### src/rtl/mem_port_arbiter.sv
`default_nettype none
// ============================================================================
// Module   : mem_port_arbiter
// Purpose  : Shares one multi-cycle memory port between IF and MEM stages,
//            data first with a bounded fetch-starvation limit.
// Revision : 1.0 - initial release
// ============================================================================
module mem_port_arbiter #(
   parameter int ADDR_W     = 32,
   parameter int DATA_W     = 32,
   parameter int STARVE_LIM = 4
) (
   input  logic              clk_i,
   input  logic              rst_i,
   input  logic              if_req_i,
   input  logic [ADDR_W-1:0] if_addr_i,
   output logic [DATA_W-1:0] if_rdata_o,
   output logic              if_ack_o,
   input  logic              dm_req_i,
   input  logic              dm_we_i,
   input  logic [ADDR_W-1:0] dm_addr_i,
   input  logic [DATA_W-1:0] dm_wdata_i,
   output logic [DATA_W-1:0] dm_rdata_o,
   output logic              dm_ack_o,
   output logic              mem_req_o,
   output logic              mem_we_o,
   output logic [ADDR_W-1:0] mem_addr_o,
   output logic [DATA_W-1:0] mem_wdata_o,
   input  logic [DATA_W-1:0] mem_rdata_i,
   input  logic              mem_ack_i,
   output logic              stall_o
);

   typedef enum logic [2:0] {
      S_IDLE    = 3'd0,
      S_BUSY_IF = 3'd1,
      S_BUSY_DM = 3'd2,
      S_RESP_IF = 3'd3,
      S_RESP_DM = 3'd4
   } state_t;

   localparam logic [3:0] c_starve_lim = 4'(STARVE_LIM);

   state_t            r_state;
   state_t            w_state_nxt;
   logic [3:0]        r_streak;
   logic              w_grant_dm;
   logic              w_grant_if;
   logic              r_mem_we;
   logic [ADDR_W-1:0] r_mem_addr;
   logic [DATA_W-1:0] r_mem_wdata;
   logic [DATA_W-1:0] r_if_rdata;
   logic [DATA_W-1:0] r_dm_rdata;

   always_comb begin
      w_state_nxt = r_state;
      w_grant_dm  = 1'b0;
      w_grant_if  = 1'b0;
      case (r_state)
         S_IDLE: begin
            // Data wins unless fetch has already waited out its allowance
            if (dm_req_i && !(if_req_i && (r_streak == c_starve_lim))) begin
               w_grant_dm  = 1'b1;
               w_state_nxt = S_BUSY_DM;
            end else if (if_req_i) begin
               w_grant_if  = 1'b1;
               w_state_nxt = S_BUSY_IF;
            end
         end
         S_BUSY_IF: if (mem_ack_i) w_state_nxt = S_RESP_IF;
         S_BUSY_DM: if (mem_ack_i) w_state_nxt = S_RESP_DM;
         S_RESP_IF: w_state_nxt = S_IDLE;
         S_RESP_DM: w_state_nxt = S_IDLE;
         default:   w_state_nxt = S_IDLE;
      endcase
   end

   always_ff @(posedge clk_i) begin
      if (rst_i) begin
         r_state     <= S_IDLE;
         r_streak    <= 4'd0;
         r_mem_we    <= 1'b0;
         r_mem_addr  <= '0;
         r_mem_wdata <= '0;
         r_if_rdata  <= '0;
         r_dm_rdata  <= '0;
      end else begin
         r_state <= w_state_nxt;
         if (w_grant_dm) begin
            r_mem_we    <= dm_we_i;
            r_mem_addr  <= dm_addr_i;
            r_mem_wdata <= dm_wdata_i;
            if (!if_req_i)
               r_streak <= 4'd0;
            else if (r_streak < c_starve_lim)
               r_streak <= r_streak + 4'd1;
         end
         if (w_grant_if) begin
            r_mem_we   <= 1'b0;
            r_mem_addr <= if_addr_i;
            r_streak   <= 4'd0;
         end
         if ((r_state == S_BUSY_IF) && mem_ack_i)
            r_if_rdata <= mem_rdata_i;
         // Writes leave the last read value visible to the MEM stage
         if ((r_state == S_BUSY_DM) && mem_ack_i && !r_mem_we)
            r_dm_rdata <= mem_rdata_i;
      end
   end

   assign mem_req_o   = (r_state == S_BUSY_IF) || (r_state == S_BUSY_DM);
   assign mem_we_o    = r_mem_we;
   assign mem_addr_o  = r_mem_addr;
   assign mem_wdata_o = r_mem_wdata;
   assign if_ack_o    = (r_state == S_RESP_IF);
   assign dm_ack_o    = (r_state == S_RESP_DM);
   assign if_rdata_o  = r_if_rdata;
   assign dm_rdata_o  = r_dm_rdata;
   assign stall_o     = (if_req_i & ~if_ack_o) | (dm_req_i & ~dm_ack_o);

endmodule
`default_nettype wire

### config.mk
export PLATFORM = ihp-sg13g2
export DESIGN_NAME = mem_port_arbiter
export DESIGN_NICKNAME = d
export VERILOG_FILES = /design/src/rtl/mem_port_arbiter.sv
export SDC_FILE = /design/constraint.sdc
export NUM_CORES = 1
export LEC_CHECK = 0
export ABC_CLOCK_PERIOD_IN_PS = 1700
export BUFFER_PORTS_ARGS = -buffer_cell sg13g2_buf_2
export CORE_MARGIN = 20
export CORE_UTILIZATION = 45
export CTS_BUF_LIST = sg13g2_buf_8
export DETAILED_ROUTE_END_ITERATION = 6
export PLACE_DENSITY = 0.83
export SETUP_SLACK_MARGIN = 0.2
export SLEW_MARGIN = 10
export SYNTH_ARGS = -nofsm -noshare
export SYNTH_HDL_FRONTEND = slang
export SYNTH_SLANG_ARGS = --single-unit
### constraint.sdc
create_clock -name clk_i -period 1.7 [get_ports clk_i]
set_clock_uncertainty 0.15 [all_clocks]
set_input_delay 0.17 -clock clk_i [delete_from_list [all_inputs] [get_ports clk_i]]
set_output_delay 0.17 -clock clk_i [all_outputs]
set_load 0.005 [all_outputs]
==> results by group, run 1 <==
Drt
  – Vias per cell: 5.86
  – Highest routed metal layer: Metal5
  – Metal3 WL: 15.6 mm
  – Drt first pass iters: 5
  – DR vias: 7714
  – Initial DRC Count: 668
  – Post-route ant nets: 0
  – Metal2 wire length: 19.8 mm
  – Metal4 Routed Length: 3.43 mm
  – # DRC: 0
  – Wirelength per Cell: 29.6 um
  – Final wirelength: 38.9 mm

Worst setup path
  – CP max-delay cell: dfrbpq_1
  – Worst reg-to-reg setup slack: 0.27 ns
  – Worst r2r src: r_streak[0]
  – Worst EP arrival: 1.45 ns
  – Worst path required time: 1.72 ns
  – Crit-path most repeated cell: buf_2
  – CP cell instances: nor3_2 > a21o_2 > buf_2 > buf_2 > nand4_1 > nand3_1
  – Startpoint Class: flop
  – CP Capture Type: flop
  – Slowest stage delay, CP: 0.22 ns
  – Reg-to-reg endpoint: mem_addr_o[28]
  – Worst Path Max Fanout: 8
  – Kind of critical path: flop to flop
  – FF-to-FF path depth: 6

Timing
  – Fin. Hold Viols: 0
  – Pins over their fanout limit: 1
  – Worst slew pin tran: 0.207 ns
  – RSZ-0062 raised after global routing: false
  – Fmax: 701 MHz
  – Slew margin rel.: 91.7%
  – Fin crit share: 83.9%
  – Max-slew violations: 0
  – TNS Setup: 0 ns
  – Period minus WS final: 1.43 ns
  – Final Setup Violations: 0

Clocking
  – Skew-Pair Late Insertion Delay: 0.30 ns
  – Clk slew on worst S/H paths: 0.02 ns
  – CTS HTree Levels: 5
  – TritonCTS clock tree: done
  – TritonCTS Buffers: 49
  – Clock Sinks: 136
  – Root buf cell: buf_8
  – CTS max path bufs: 3

GRT
  – Largest net degree at the start of global routing: 17
  – Antenna violations before repair: 0
  – First-pass GRT wire length: 57.2 mm
  – Vias in the first global route: 7700
  – GRT overflow: 0
  – GRT Overall Usage: 12.7%

Synthesis
  – Mapped Area: 11600 um2
  – Post-synth cell types: 30
  – Synth area leaders: dfrbpq_1 (58%), nand2_1 (10%), a21oi_1 (8.1%)
  – Yosys Warn Count: 1
  – Syn Inst Count: 690
  – Synth Area per Inst: 16.8 um2
  – Post-synthesis sequential area ratio: 57.6%
  – Register bit total from synthesis: 136
  – Post-synth top flop: dfrbpq_1
  – Synth area leader: dfrbpq_1
  – Share of Yosys cell area claimed by the top area cell type: 57.6%

Power and ir drop
  – Combinational share of power: 14.5%
  – Leakage power: 566 nW
  – Pwr per Cell Area: 510 nW/um2
  – Reg power frac: 51.6%
  – Design internal power: 0.00751 W
  – Switching part of the total: 20.3%
  – Max IR drop VDD: 8.84 mV
  – P_sw: 0.00192 W
  – Clk pwr share: 33.9%

Die
  – # Taps: 0
  – Core box area: 24800 um2
  – Ports: 267
  – # rows: 41
  – Die extent in x: 200 um
  – Die Ht: 200 um
  – Initial Util: 46.7%
  – DIE AREA: 40100 um2

Worst hold path
  – Hold path startpoint: dm_req_i
  – Hold endpoint: r_streak[3]
  – Hold Crit Depth: 5
  – Type of the most critical hold path: primary input to flop

Final layout
  – Diodes inserted: 0
  – Nets: 1445
  – Layout cell share with drive strength beyond 1: 26.8%
  – P&R area growth vs syn: 59.9%
  – Utilization after layout: 74.7%

Outcome
  – Outcome: finished, violations left
  – Violated checks: fanout limit

Placed design
  – Routability cong.: 0.607
  – Detailed placement HPWL: 25.0 mm
  – Number of I/O port buffers: 266

Job
  – Number of max-cap violations: 0
==> synthesized netlist by cell type (2+ instances only) <==
library cell and instances:
nand2_1 165, dfrbpq_1 136, a21oi_1 103, nand3_1 67
nand4_1 67, buf_1 37, o21ai_1 36, buf_2 26
inv_1 10, nor2_1 9, and2_1 4, buf_4 4
buf_8 4, a21o_1 2, a22oi_1 2, nor2b_1 2
nor3_1 2, nor4_1 2
==> worst max-delay path: cells and delay by family, from the launching register on <==
kind / cells / cell delay [ns]
compound gates: 1 / 0.18
flops: 1 / 0.22
simple gates: 3 / 0.44
buf+inv: 2 / 0.31
==> flip-flops by register name, indices dropped and copies added (netlist names) <==
name / count
dm_rdata_o: 32
if_rdata_o: 32
mem_addr_o: 32
mem_wdata_o: 32
r_streak: 4
r_state: 3
mem_we_o: 1
==> final cells by class <==
type	count	area, um2
timing repair buffer	507	5440
sequential	136	6660
inverter	10	56.2
tie	136	987
clock inverter	8	43.5
clock buffer	49	1160
multi-input combinational	471	4150
fill	976	6270
==> placed cells by master (no fill, tap or decap), drive strengths merged <==
| master | instances |
|---|---|
| and2 | 4 |
| nand2 | 165 |
| a221oi | 1 |
| nand4 | 67 |
| dfrbpq | 136 |
| or2 | 1 |
| buf | 425 |
| xor2 | 1 |
| and3 | 1 |
| nor2b | 2 |
| tiehi | 136 |
| or4 | 1 |
| nand3 | 67 |
| nand3b | 1 |
| dlygate4sd3 | 131 |
| nor2 | 9 |
| inv | 18 |
| nor3 | 3 |
| nor4 | 3 |
| nand2b | 1 |
| a22oi | 2 |
| a21oi | 104 |
| a21o | 2 |
| o21ai | 36 |
==> metal layers <==
layer	global-route usage, %	vias up
Metal1	-	3637
Metal2	33.6	3579
Metal3	17.8	488
Metal4	1.53	10
Metal5	0	-
==> stage by stage <==
| stage | power, W | area [um2] | setup WS [ns] | hold WS, ns | std cells |
|---|---|---|---|---|---|
| floorplan | 0.00545 | 12500 | 0.458 | 0.126 | 825 |
| global placement | 0.00593 | 15100 | 0.255 | 0.136 | 1125 |
| detailed placement | 0.00597 | 15100 | 0.220 | 0.141 | 1125 |
| CTS | 0.00932 | 18400 | 0.219 | 0.0188 | 1315 |
| global route | 0.00974 | 18500 | 0.210 | 0.0496 | 1317 |
| finish | 0.00943 | 18500 | 0.273 | 0.0457 | 1317 |
==> worst max path at each step <==
stage | start | endpoint
3_3_place_gp | r_state[0] | dm_rdata_o[17]
4_1_cts | r_state[2] | mem_wdata_o[30]
2_1_floorplan | r_state[2] | r_streak[2]
5_1_grt | r_streak[2] | mem_wdata_o[10]
3_5_place_dp | r_state[0] | dm_rdata_o[17]
6_report | r_streak[0] | mem_addr_o[28]
==> cells by family (layout without fill, tap and decap cells) <==
group	Yosys count	in the layout	share of synthesized area [%]
XOR/XNOR	1	1	0.125
AO/OA/AOI/OAI	145	145	11.6
buffers and inverters	82	574	6.54
other	1	136	0.0627
flip-flops	136	136	57.6
AND/OR/NAND/NOR	325	325	24.1
==> timing repair <==
item                                    in CTS  in global routing
resized for setup                            0                 18
endpoints found under the hold margin      132                  0
pin swaps                                    1                  4
endpoints found under the setup margin       1                 53
hold buffers                               131                  0
setup buffers                                2                  2
==> power by group through the flow <==
stage	sequential, W	combinational, W	clock (W)
3_3_place_gp	0.00487	0.00106	0
5_1_grt	0.00488	0.00148	0.00338
6_report	0.00487	0.00137	0.00320
2_1_floorplan	0.00486	0.000582	0
4_1_cts	0.00485	0.00128	0.00319
3_5_place_dp	0.00489	0.00108	0
No activity file was read; power rests on OpenSTA's default activity.
==> inputs of run 2 (changes only) <==
--- a/config.mk
+++ b/config.mk
@@ -5,13 +5,13 @@
 export SDC_FILE = /design/constraint.sdc
 export NUM_CORES = 1
 export LEC_CHECK = 0
-export ABC_CLOCK_PERIOD_IN_PS = 1700
+export ABC_CLOCK_PERIOD_IN_PS = 1300
 export BUFFER_PORTS_ARGS = -buffer_cell sg13g2_buf_2
 export CORE_MARGIN = 20
 export CORE_UTILIZATION = 45
 export CTS_BUF_LIST = sg13g2_buf_8
 export DETAILED_ROUTE_END_ITERATION = 6
-export PLACE_DENSITY = 0.83
+export PLACE_DENSITY = 0.86
 export SETUP_SLACK_MARGIN = 0.2
 export SLEW_MARGIN = 10
 export SYNTH_ARGS = -nofsm -noshare
==> constraint.sdc (replaced) <==
create_clock -name clk_i -period 1.3 [get_ports clk_i]
set_clock_uncertainty 0.15 [all_clocks]
set_input_delay 0.13 -clock clk_i [delete_from_list [all_inputs] [get_ports clk_i]]
set_output_delay 0.13 -clock clk_i [all_outputs]
set_load 0.005 [all_outputs]
==> run 2 against run 1 <==
Against the previous run:
- the run ends with fanout limit, setup timing unresolved
- via count is 19% higher
- sequential share of layout area is 4.9 points lower
- die area stayed put
- setup slack worse by 0.42 ns
- first-iteration DRC count is 90% higher
- global-route usage is 2.9 points higher
- routed wire length is 37% higher
- clock-buffer cell count stayed put
- maximum frequency is 1.2% lower
- utilization is 12 points higher
- design area is 16% higher
- critical endpoint is now mem_wdata_o[11]
- highest routed layer unchanged
==> results by group, run 2 (synthesis results as in run 1) <==
Outcome
  – Outcome: finished, violations left
  – Violated checks: fanout limit, setup timing

Timing
  – Slew margin rel.: 89.4%
  – Final setup margin: -0.144 ns
  – Fmax: 693 MHz
  – RSZ-0062 raised after global routing: true
  – Worst slew pin tran: 0.267 ns
  – Worst Hold Slack: 0.0441 ns
  – Period minus WS final: 1.44 ns
  – Max-slew violations: 0
  – Final Setup Violations: 70
  – Fin. Hold Viols: 0
  – Fin crit share: 111%
  – Pins over their fanout limit: 1

Worst setup path
  – CP Capture Type: flop
  – Startpoint Class: flop
  – Worst Path Max Fanout: 8
  – Worst Setup SP: r_state[0]
  – Kind of critical path: flop to flop
  – Crit-path most repeated cell: buf_2
  – CP cell instances: buf_2 > nor3_2 > buf_2 > nand2_2 > buf_8 > buf_16 > o21ai_1 > a21oi_1
  – Worst r2r src: r_state[0]
  – Worst path required time: 1.32 ns
  – CP max-delay cell: dfrbpq_1
  – Slowest stage delay, CP: 0.18 ns
  – Worst reg-to-reg setup slack: -0.14 ns
  – Worst EP arrival: 1.47 ns

Placed design
  – Routability cong.: 0.629
  – Detailed placement HPWL: 25.3 mm
  – Cell area after placement: 15400 um2
  – Number of I/O port buffers: 266

Drt
  – DR vias: 9159
  – Metal2 wire length: 24.8 mm
  – Drt first pass iters: 5
  – # DRC: 0
  – Metal4 Routed Length: 8.68 mm
  – Final wirelength: 53.5 mm
  – Metal3 WL: 19.8 mm
  – Initial DRC Count: 1266
  – Vias per cell: 6.64
  – Post-route ant nets: 0
  – Wirelength per Cell: 38.8 um

GRT
  – GRT overflow: 0
  – Antenna violations before repair: 0
  – Largest net degree at the start of global routing: 17
  – Vias in the first global route: 8435
  – First-pass GRT wire length: 68.4 mm
  – GRT Overall Usage: 15.6%

Final layout
  – # fillers: 614
  – Sequential cell area: 6660 um2
  – Finished Cell Area: 21400 um2
  – P&R area growth vs syn: 85.0%
  – Layout cell share with drive strength beyond 1: 43.4%
  – Footprint of the multi-input gates: 4930 um2
  – Most frequent cells in the layout: buf_2 (289), tiehi (136), dfrbpq_1 (135)
  – Commonest non-fill, non-tap cell in the layout: buf_2
  – Nets: 1508
  – Diodes inserted: 0

Die
  – DIE AREA: 40100 um2
  – Die Ht: 200 um
  – # Taps: 0
  – # rows: 41
  – Die extent in x: 200 um
  – Core box area: 24800 um2
  – Initial Util: 46.7%
  – Ports: 267

Clocking
  – TritonCTS clock tree: done
  – CTS HTree Levels: 5
  – Skew-Pair Late Insertion Delay: 0.31 ns
  – CTS max path bufs: 3
  – Clk slew on worst S/H paths: 0.03 ns
  – Clock Sinks: 136
  – TritonCTS Buffers: 49
  – Root buf cell: buf_8

Power and ir drop
  – Combinational share of power: 22.5%
  – Leakage power: 495 nW
  – Switching part of the total: 23.2%
  – Clk pwr share: 31.5%
  – Design internal power: 0.0107 W
  – Max IR drop VDD: 12.5 mV
  – P_sw: 0.00322 W
  – Reg power frac: 46.1%
  – Pwr per Cell Area: 649 nW/um2

Job
  – Number of max-cap violations: 0

Worst hold path
  – Hold path startpoint: dm_req_i
  – Type of the most critical hold path: primary input to flop
## run 2: metrics by stage
step | utilization, % | cells | TNS (ns) | total power (W) | setup slack [ns]
finish | 86.4 | 1380 | -4.05 | 0.0139 | -0.144
global route | 86.4 | 1380 | -6.83 | 0.0142 | -0.193
CTS | 82.5 | 1361 | 0 | 0.0129 | 0.0531
detailed placement | 62.0 | 1136 | -0.150 | 0.00787 | -0.0409
global placement | 62.0 | 1136 | 0 | 0.00783 | 0.0367
floorplan | - | 825 | 0 | 0.00714 | 0.0719
## run 2: repair_timing
item	in CTS	in global routing
hold buffers	132	0
hold endpoints to repair	134	0
gates resized for setup	222	117
setup endpoints to repair	138	139
setup buffers	36	19
pin swaps	157	124
## run 2: power groups by stage
stage	clock [W]	sequential [W]	combinational, W
final	0.00437	0.00640	0.00312
after floorplan	0	0.00636	0.000778
after CTS	0.00417	0.00635	0.00243
after global routing	0.00455	0.00641	0.00322
after global placement	0	0.00637	0.00146
after detailed placement	0	0.00638	0.00149
## run 2: layer usage
metal,track usage (%),part of all wire (%),up-vias
Metal1,-,-,3762
Metal2,40.3,46,4389
Metal3,20.6,37,977
Metal4,4.47,16,31
Metal5,0,0.24,-
## run 2: final cells by class
type / instances / share of cell area [%]
sequential: 136 / 31.1
timing repair buffer: 570 / 35.4
multi-input combinational: 471 / 23.0
tie: 136 / 4.61
inverter: 10 / 0.263
clock buffer: 49 / 5.40
clock inverter: 8 / 0.204
## run 2: worst max-delay path, delay by kind of cell, from the launching register on
| kind | cells | cell delay (ns) |
|---|---|---|
| simple gates | 2 | 0.22 |
| buf+inv | 4 | 0.44 |
| flops | 1 | 0.18 |
| compound gates | 2 | 0.30 |
## run 2: path summary, 6_finish.rpt
check	depth (start not counted)	endpoint
max	8	mem_wdata_o[11]
min	5	r_streak[3]
max reg2reg	8	mem_wdata_o[11]
min reg2reg	2	dm_rdata_o[26]
==> inputs of run 3 (changes only) <==
--- a/config.mk
+++ b/config.mk
@@ -7,12 +7,13 @@
 export LEC_CHECK = 0
 export ABC_CLOCK_PERIOD_IN_PS = 1300
 export BUFFER_PORTS_ARGS = -buffer_cell sg13g2_buf_2
-export CORE_MARGIN = 20
+export CORE_MARGIN = 18
 export CORE_UTILIZATION = 45
 export CTS_BUF_LIST = sg13g2_buf_8
 export DETAILED_ROUTE_END_ITERATION = 6
 export PLACE_DENSITY = 0.86
 export SETUP_SLACK_MARGIN = 0.2
+export SKIP_LAST_GASP = 1
 export SLEW_MARGIN = 10
 export SYNTH_ARGS = -nofsm -noshare
 export SYNTH_HDL_FRONTEND = slang
==> run 3 against run 2 <==
Against the previous run:
- the flow still finishes with violations (fanout limit, setup timing)
- global-route usage grew 0.26 points
- cell count fell by 1.2%
- design area down 1.2%
- routed wire length down 1.2%
- largest cell class unchanged
- largest power group unchanged
- highest routed layer unchanged
==> results by group, run 3 (synthesis results as in run 1) <==
Outcome
  – Outcome: finished, violations left
  – Violated checks: fanout limit, setup timing

Worst setup path
  – FF-to-FF path depth: 8
  – CP top delay family: buffers and inverters
  – CP cell instances: buf_8 > nor2b_2 > nand2_2 > a22oi_1 > inv_1 > buf_2
  – Slowest stage delay, CP: 0.22 ns
  – Startpoint Class: flop
  – Logic depth of the worst path, buffers included: 6
  – Worst EP arrival: 1.19 ns
  – CP max-delay cell: dfrbpq_2
  – Worst path bufs/invs: 3
  – Worst r2r src: r_state[2]
  – Worst Setup SP: r_state[1]
  – Worst Path Max Fanout: 4
  – Worst path required time: 1.02 ns
  – CP Capture Type: output port
  – Kind of critical path: flop to output port

Placed design
  – Cell area after placement: 15400 um2
  – Detailed placement HPWL: 24.9 mm
  – Routability cong.: 0.608
  – Number of I/O port buffers: 266

Clocking
  – Skew-Pair Late Insertion Delay: 0.30 ns
  – CTS max path bufs: 3
  – Clock Sinks: 136
  – Root buf cell: buf_8
  – TritonCTS Buffers: 49
  – Clk slew on worst S/H paths: 0.03 ns
  – TritonCTS clock tree: done
  – CTS HTree Levels: 5

Final layout
  – Nets: 1491
  – Most frequent cells in the layout: buf_2 (283), tiehi (136), dlygate4sd3_1 (133)
  – Layout cell share with drive strength beyond 1: 40.2%
  – # fillers: 683
  – P&R area growth vs syn: 82.7%
  – Utilization after layout: 83.3%
  – Commonest non-fill, non-tap cell in the layout: buf_2
  – Finished Cell Area: 21100 um2
  – Diodes inserted: 0

Timing
  – Final Setup Violations: 70
  – RSZ-0062 raised after global routing: true
  – Fin. Hold Viols: 0
  – Period minus WS final: 1.47 ns
  – TNS Setup: -2.67 ns
  – Fmax: 679 MHz
  – Slew margin rel.: 90.0%
  – Worst slew pin tran: 0.250 ns
  – Pins over their fanout limit: 1
  – Max-slew violations: 0
  – Final setup margin: -0.172 ns
  – Fin crit share: 113%
  – Worst Hold Slack: 0.106 ns

Drt
  – Initial DRC Count: 1178
  – DR vias: 9006
  – Vias per cell: 6.61
  – Wirelength per Cell: 38.8 um
  – Post-route ant nets: 0
  – # DRC: 0
  – Drt first pass iters: 5
  – Final wirelength: 52.8 mm

GRT
  – Largest net degree at the start of global routing: 17
  – Metal2 Use GR: 42.4%
  – GR peak layer: Metal2
  – Metal3 usage: 19.5%
  – Antenna violations before repair: 0
  – GRT overflow: 0
  – First-pass GRT wire length: 67.8 mm
  – Vias in the first global route: 8197
  – GRT Overall Usage: 15.9%
  – GRT Metal4 Usage: 5.17%

Die
  – Die extent in x: 196 um
  – Ports: 267
  – Core box area: 25400 um2
  – DIE AREA: 38500 um2
  – # Taps: 0
  – Initial Util: 45.6%
  – # rows: 42
  – Die Ht: 196 um

Worst hold path
  – Hold path startpoint: if_req_i
  – Hold Crit Depth: 4
  – Type of the most critical hold path: primary input to flop

Power and ir drop
  – Leakage power: 546 nW
  – Max IR drop VDD: 8.69 mV
  – Pwr per Cell Area: 658 nW/um2

Job
  – Number of max-cap violations: 0
run 3: cell types whose count changed in the layout (fill, tap and decap cells not counted), moves of 9 or more:
cell     before  now
a21oi_1      32   66
a21oi_2      72   38
nand2_1      70   88
nand2_2      95   77
buf_1        72   55
buf_8        87   96
run 3: final timing paths:
kind                      to  slack (ns)
max                  stall_o       -0.17
min              r_streak[3]        0.11
max reg2reg  mem_wdata_o[19]       -0.17
min reg2reg   dm_rdata_o[20]        0.14
run 3: area by class of cell:
type                    count  area [um2]  area share (%)
repair buffers            553        7560            35.8
flip-flops and latches    136        6670            31.6
multi-input cells         471        4660            22.0
clock buffers              49        1160            5.47
tie cells                 136         987            4.67
inverters                  10        65.3           0.309
clock inverters             8        43.5           0.206
run 3: worst min-delay path, cell delays in order:
cell	delay (ns)
buf_2	0.10
buf_1	0.13
a21oi_1	0.11
nor3_1	0.05
run 3: metrics by stage:
| stage | power (W) | std cells | worst slack, ns |
|---|---|---|---|
| 6_report | 0.0139 | 1363 | -0.172 |
| 5_1_grt | 0.0142 | 1363 | -0.226 |
| 4_1_cts | 0.0130 | 1346 | 0.0410 |
| 3_5_place_dp | 0.00791 | 1125 | -0.0698 |
| 3_3_place_gp | 0.00785 | 1122 | 0.0858 |
| 2_1_floorplan | 0.00714 | 825 | 0.0719 |
run 3: timing repair:
item,4_1_cts,5_1_grt
hold buffers,133,0
gates resized for setup,173,101
setup buffers,31,17
hold endpoints to repair,134,0
endpoints found under the setup margin,135,138
pin swaps,156,83
gates cloned,0,0
run 3: per-layer routing:
layer,wire [um],vias to the layer above
Metal5,197,-
Metal4,9000,59
Metal3,18900,938
Metal2,24700,4281
Metal1,-,3728
run 3: report_power, final:
part / total [W] / switching (W) / internal, W
clock network: 0.00434 / 0.00156 / 0.00278
registers: 0.00642 / 0.000220 / 0.00620
logic: 0.00315 / 0.00140 / 0.00176
total: 0.0139 / 0.00318 / 0.0107
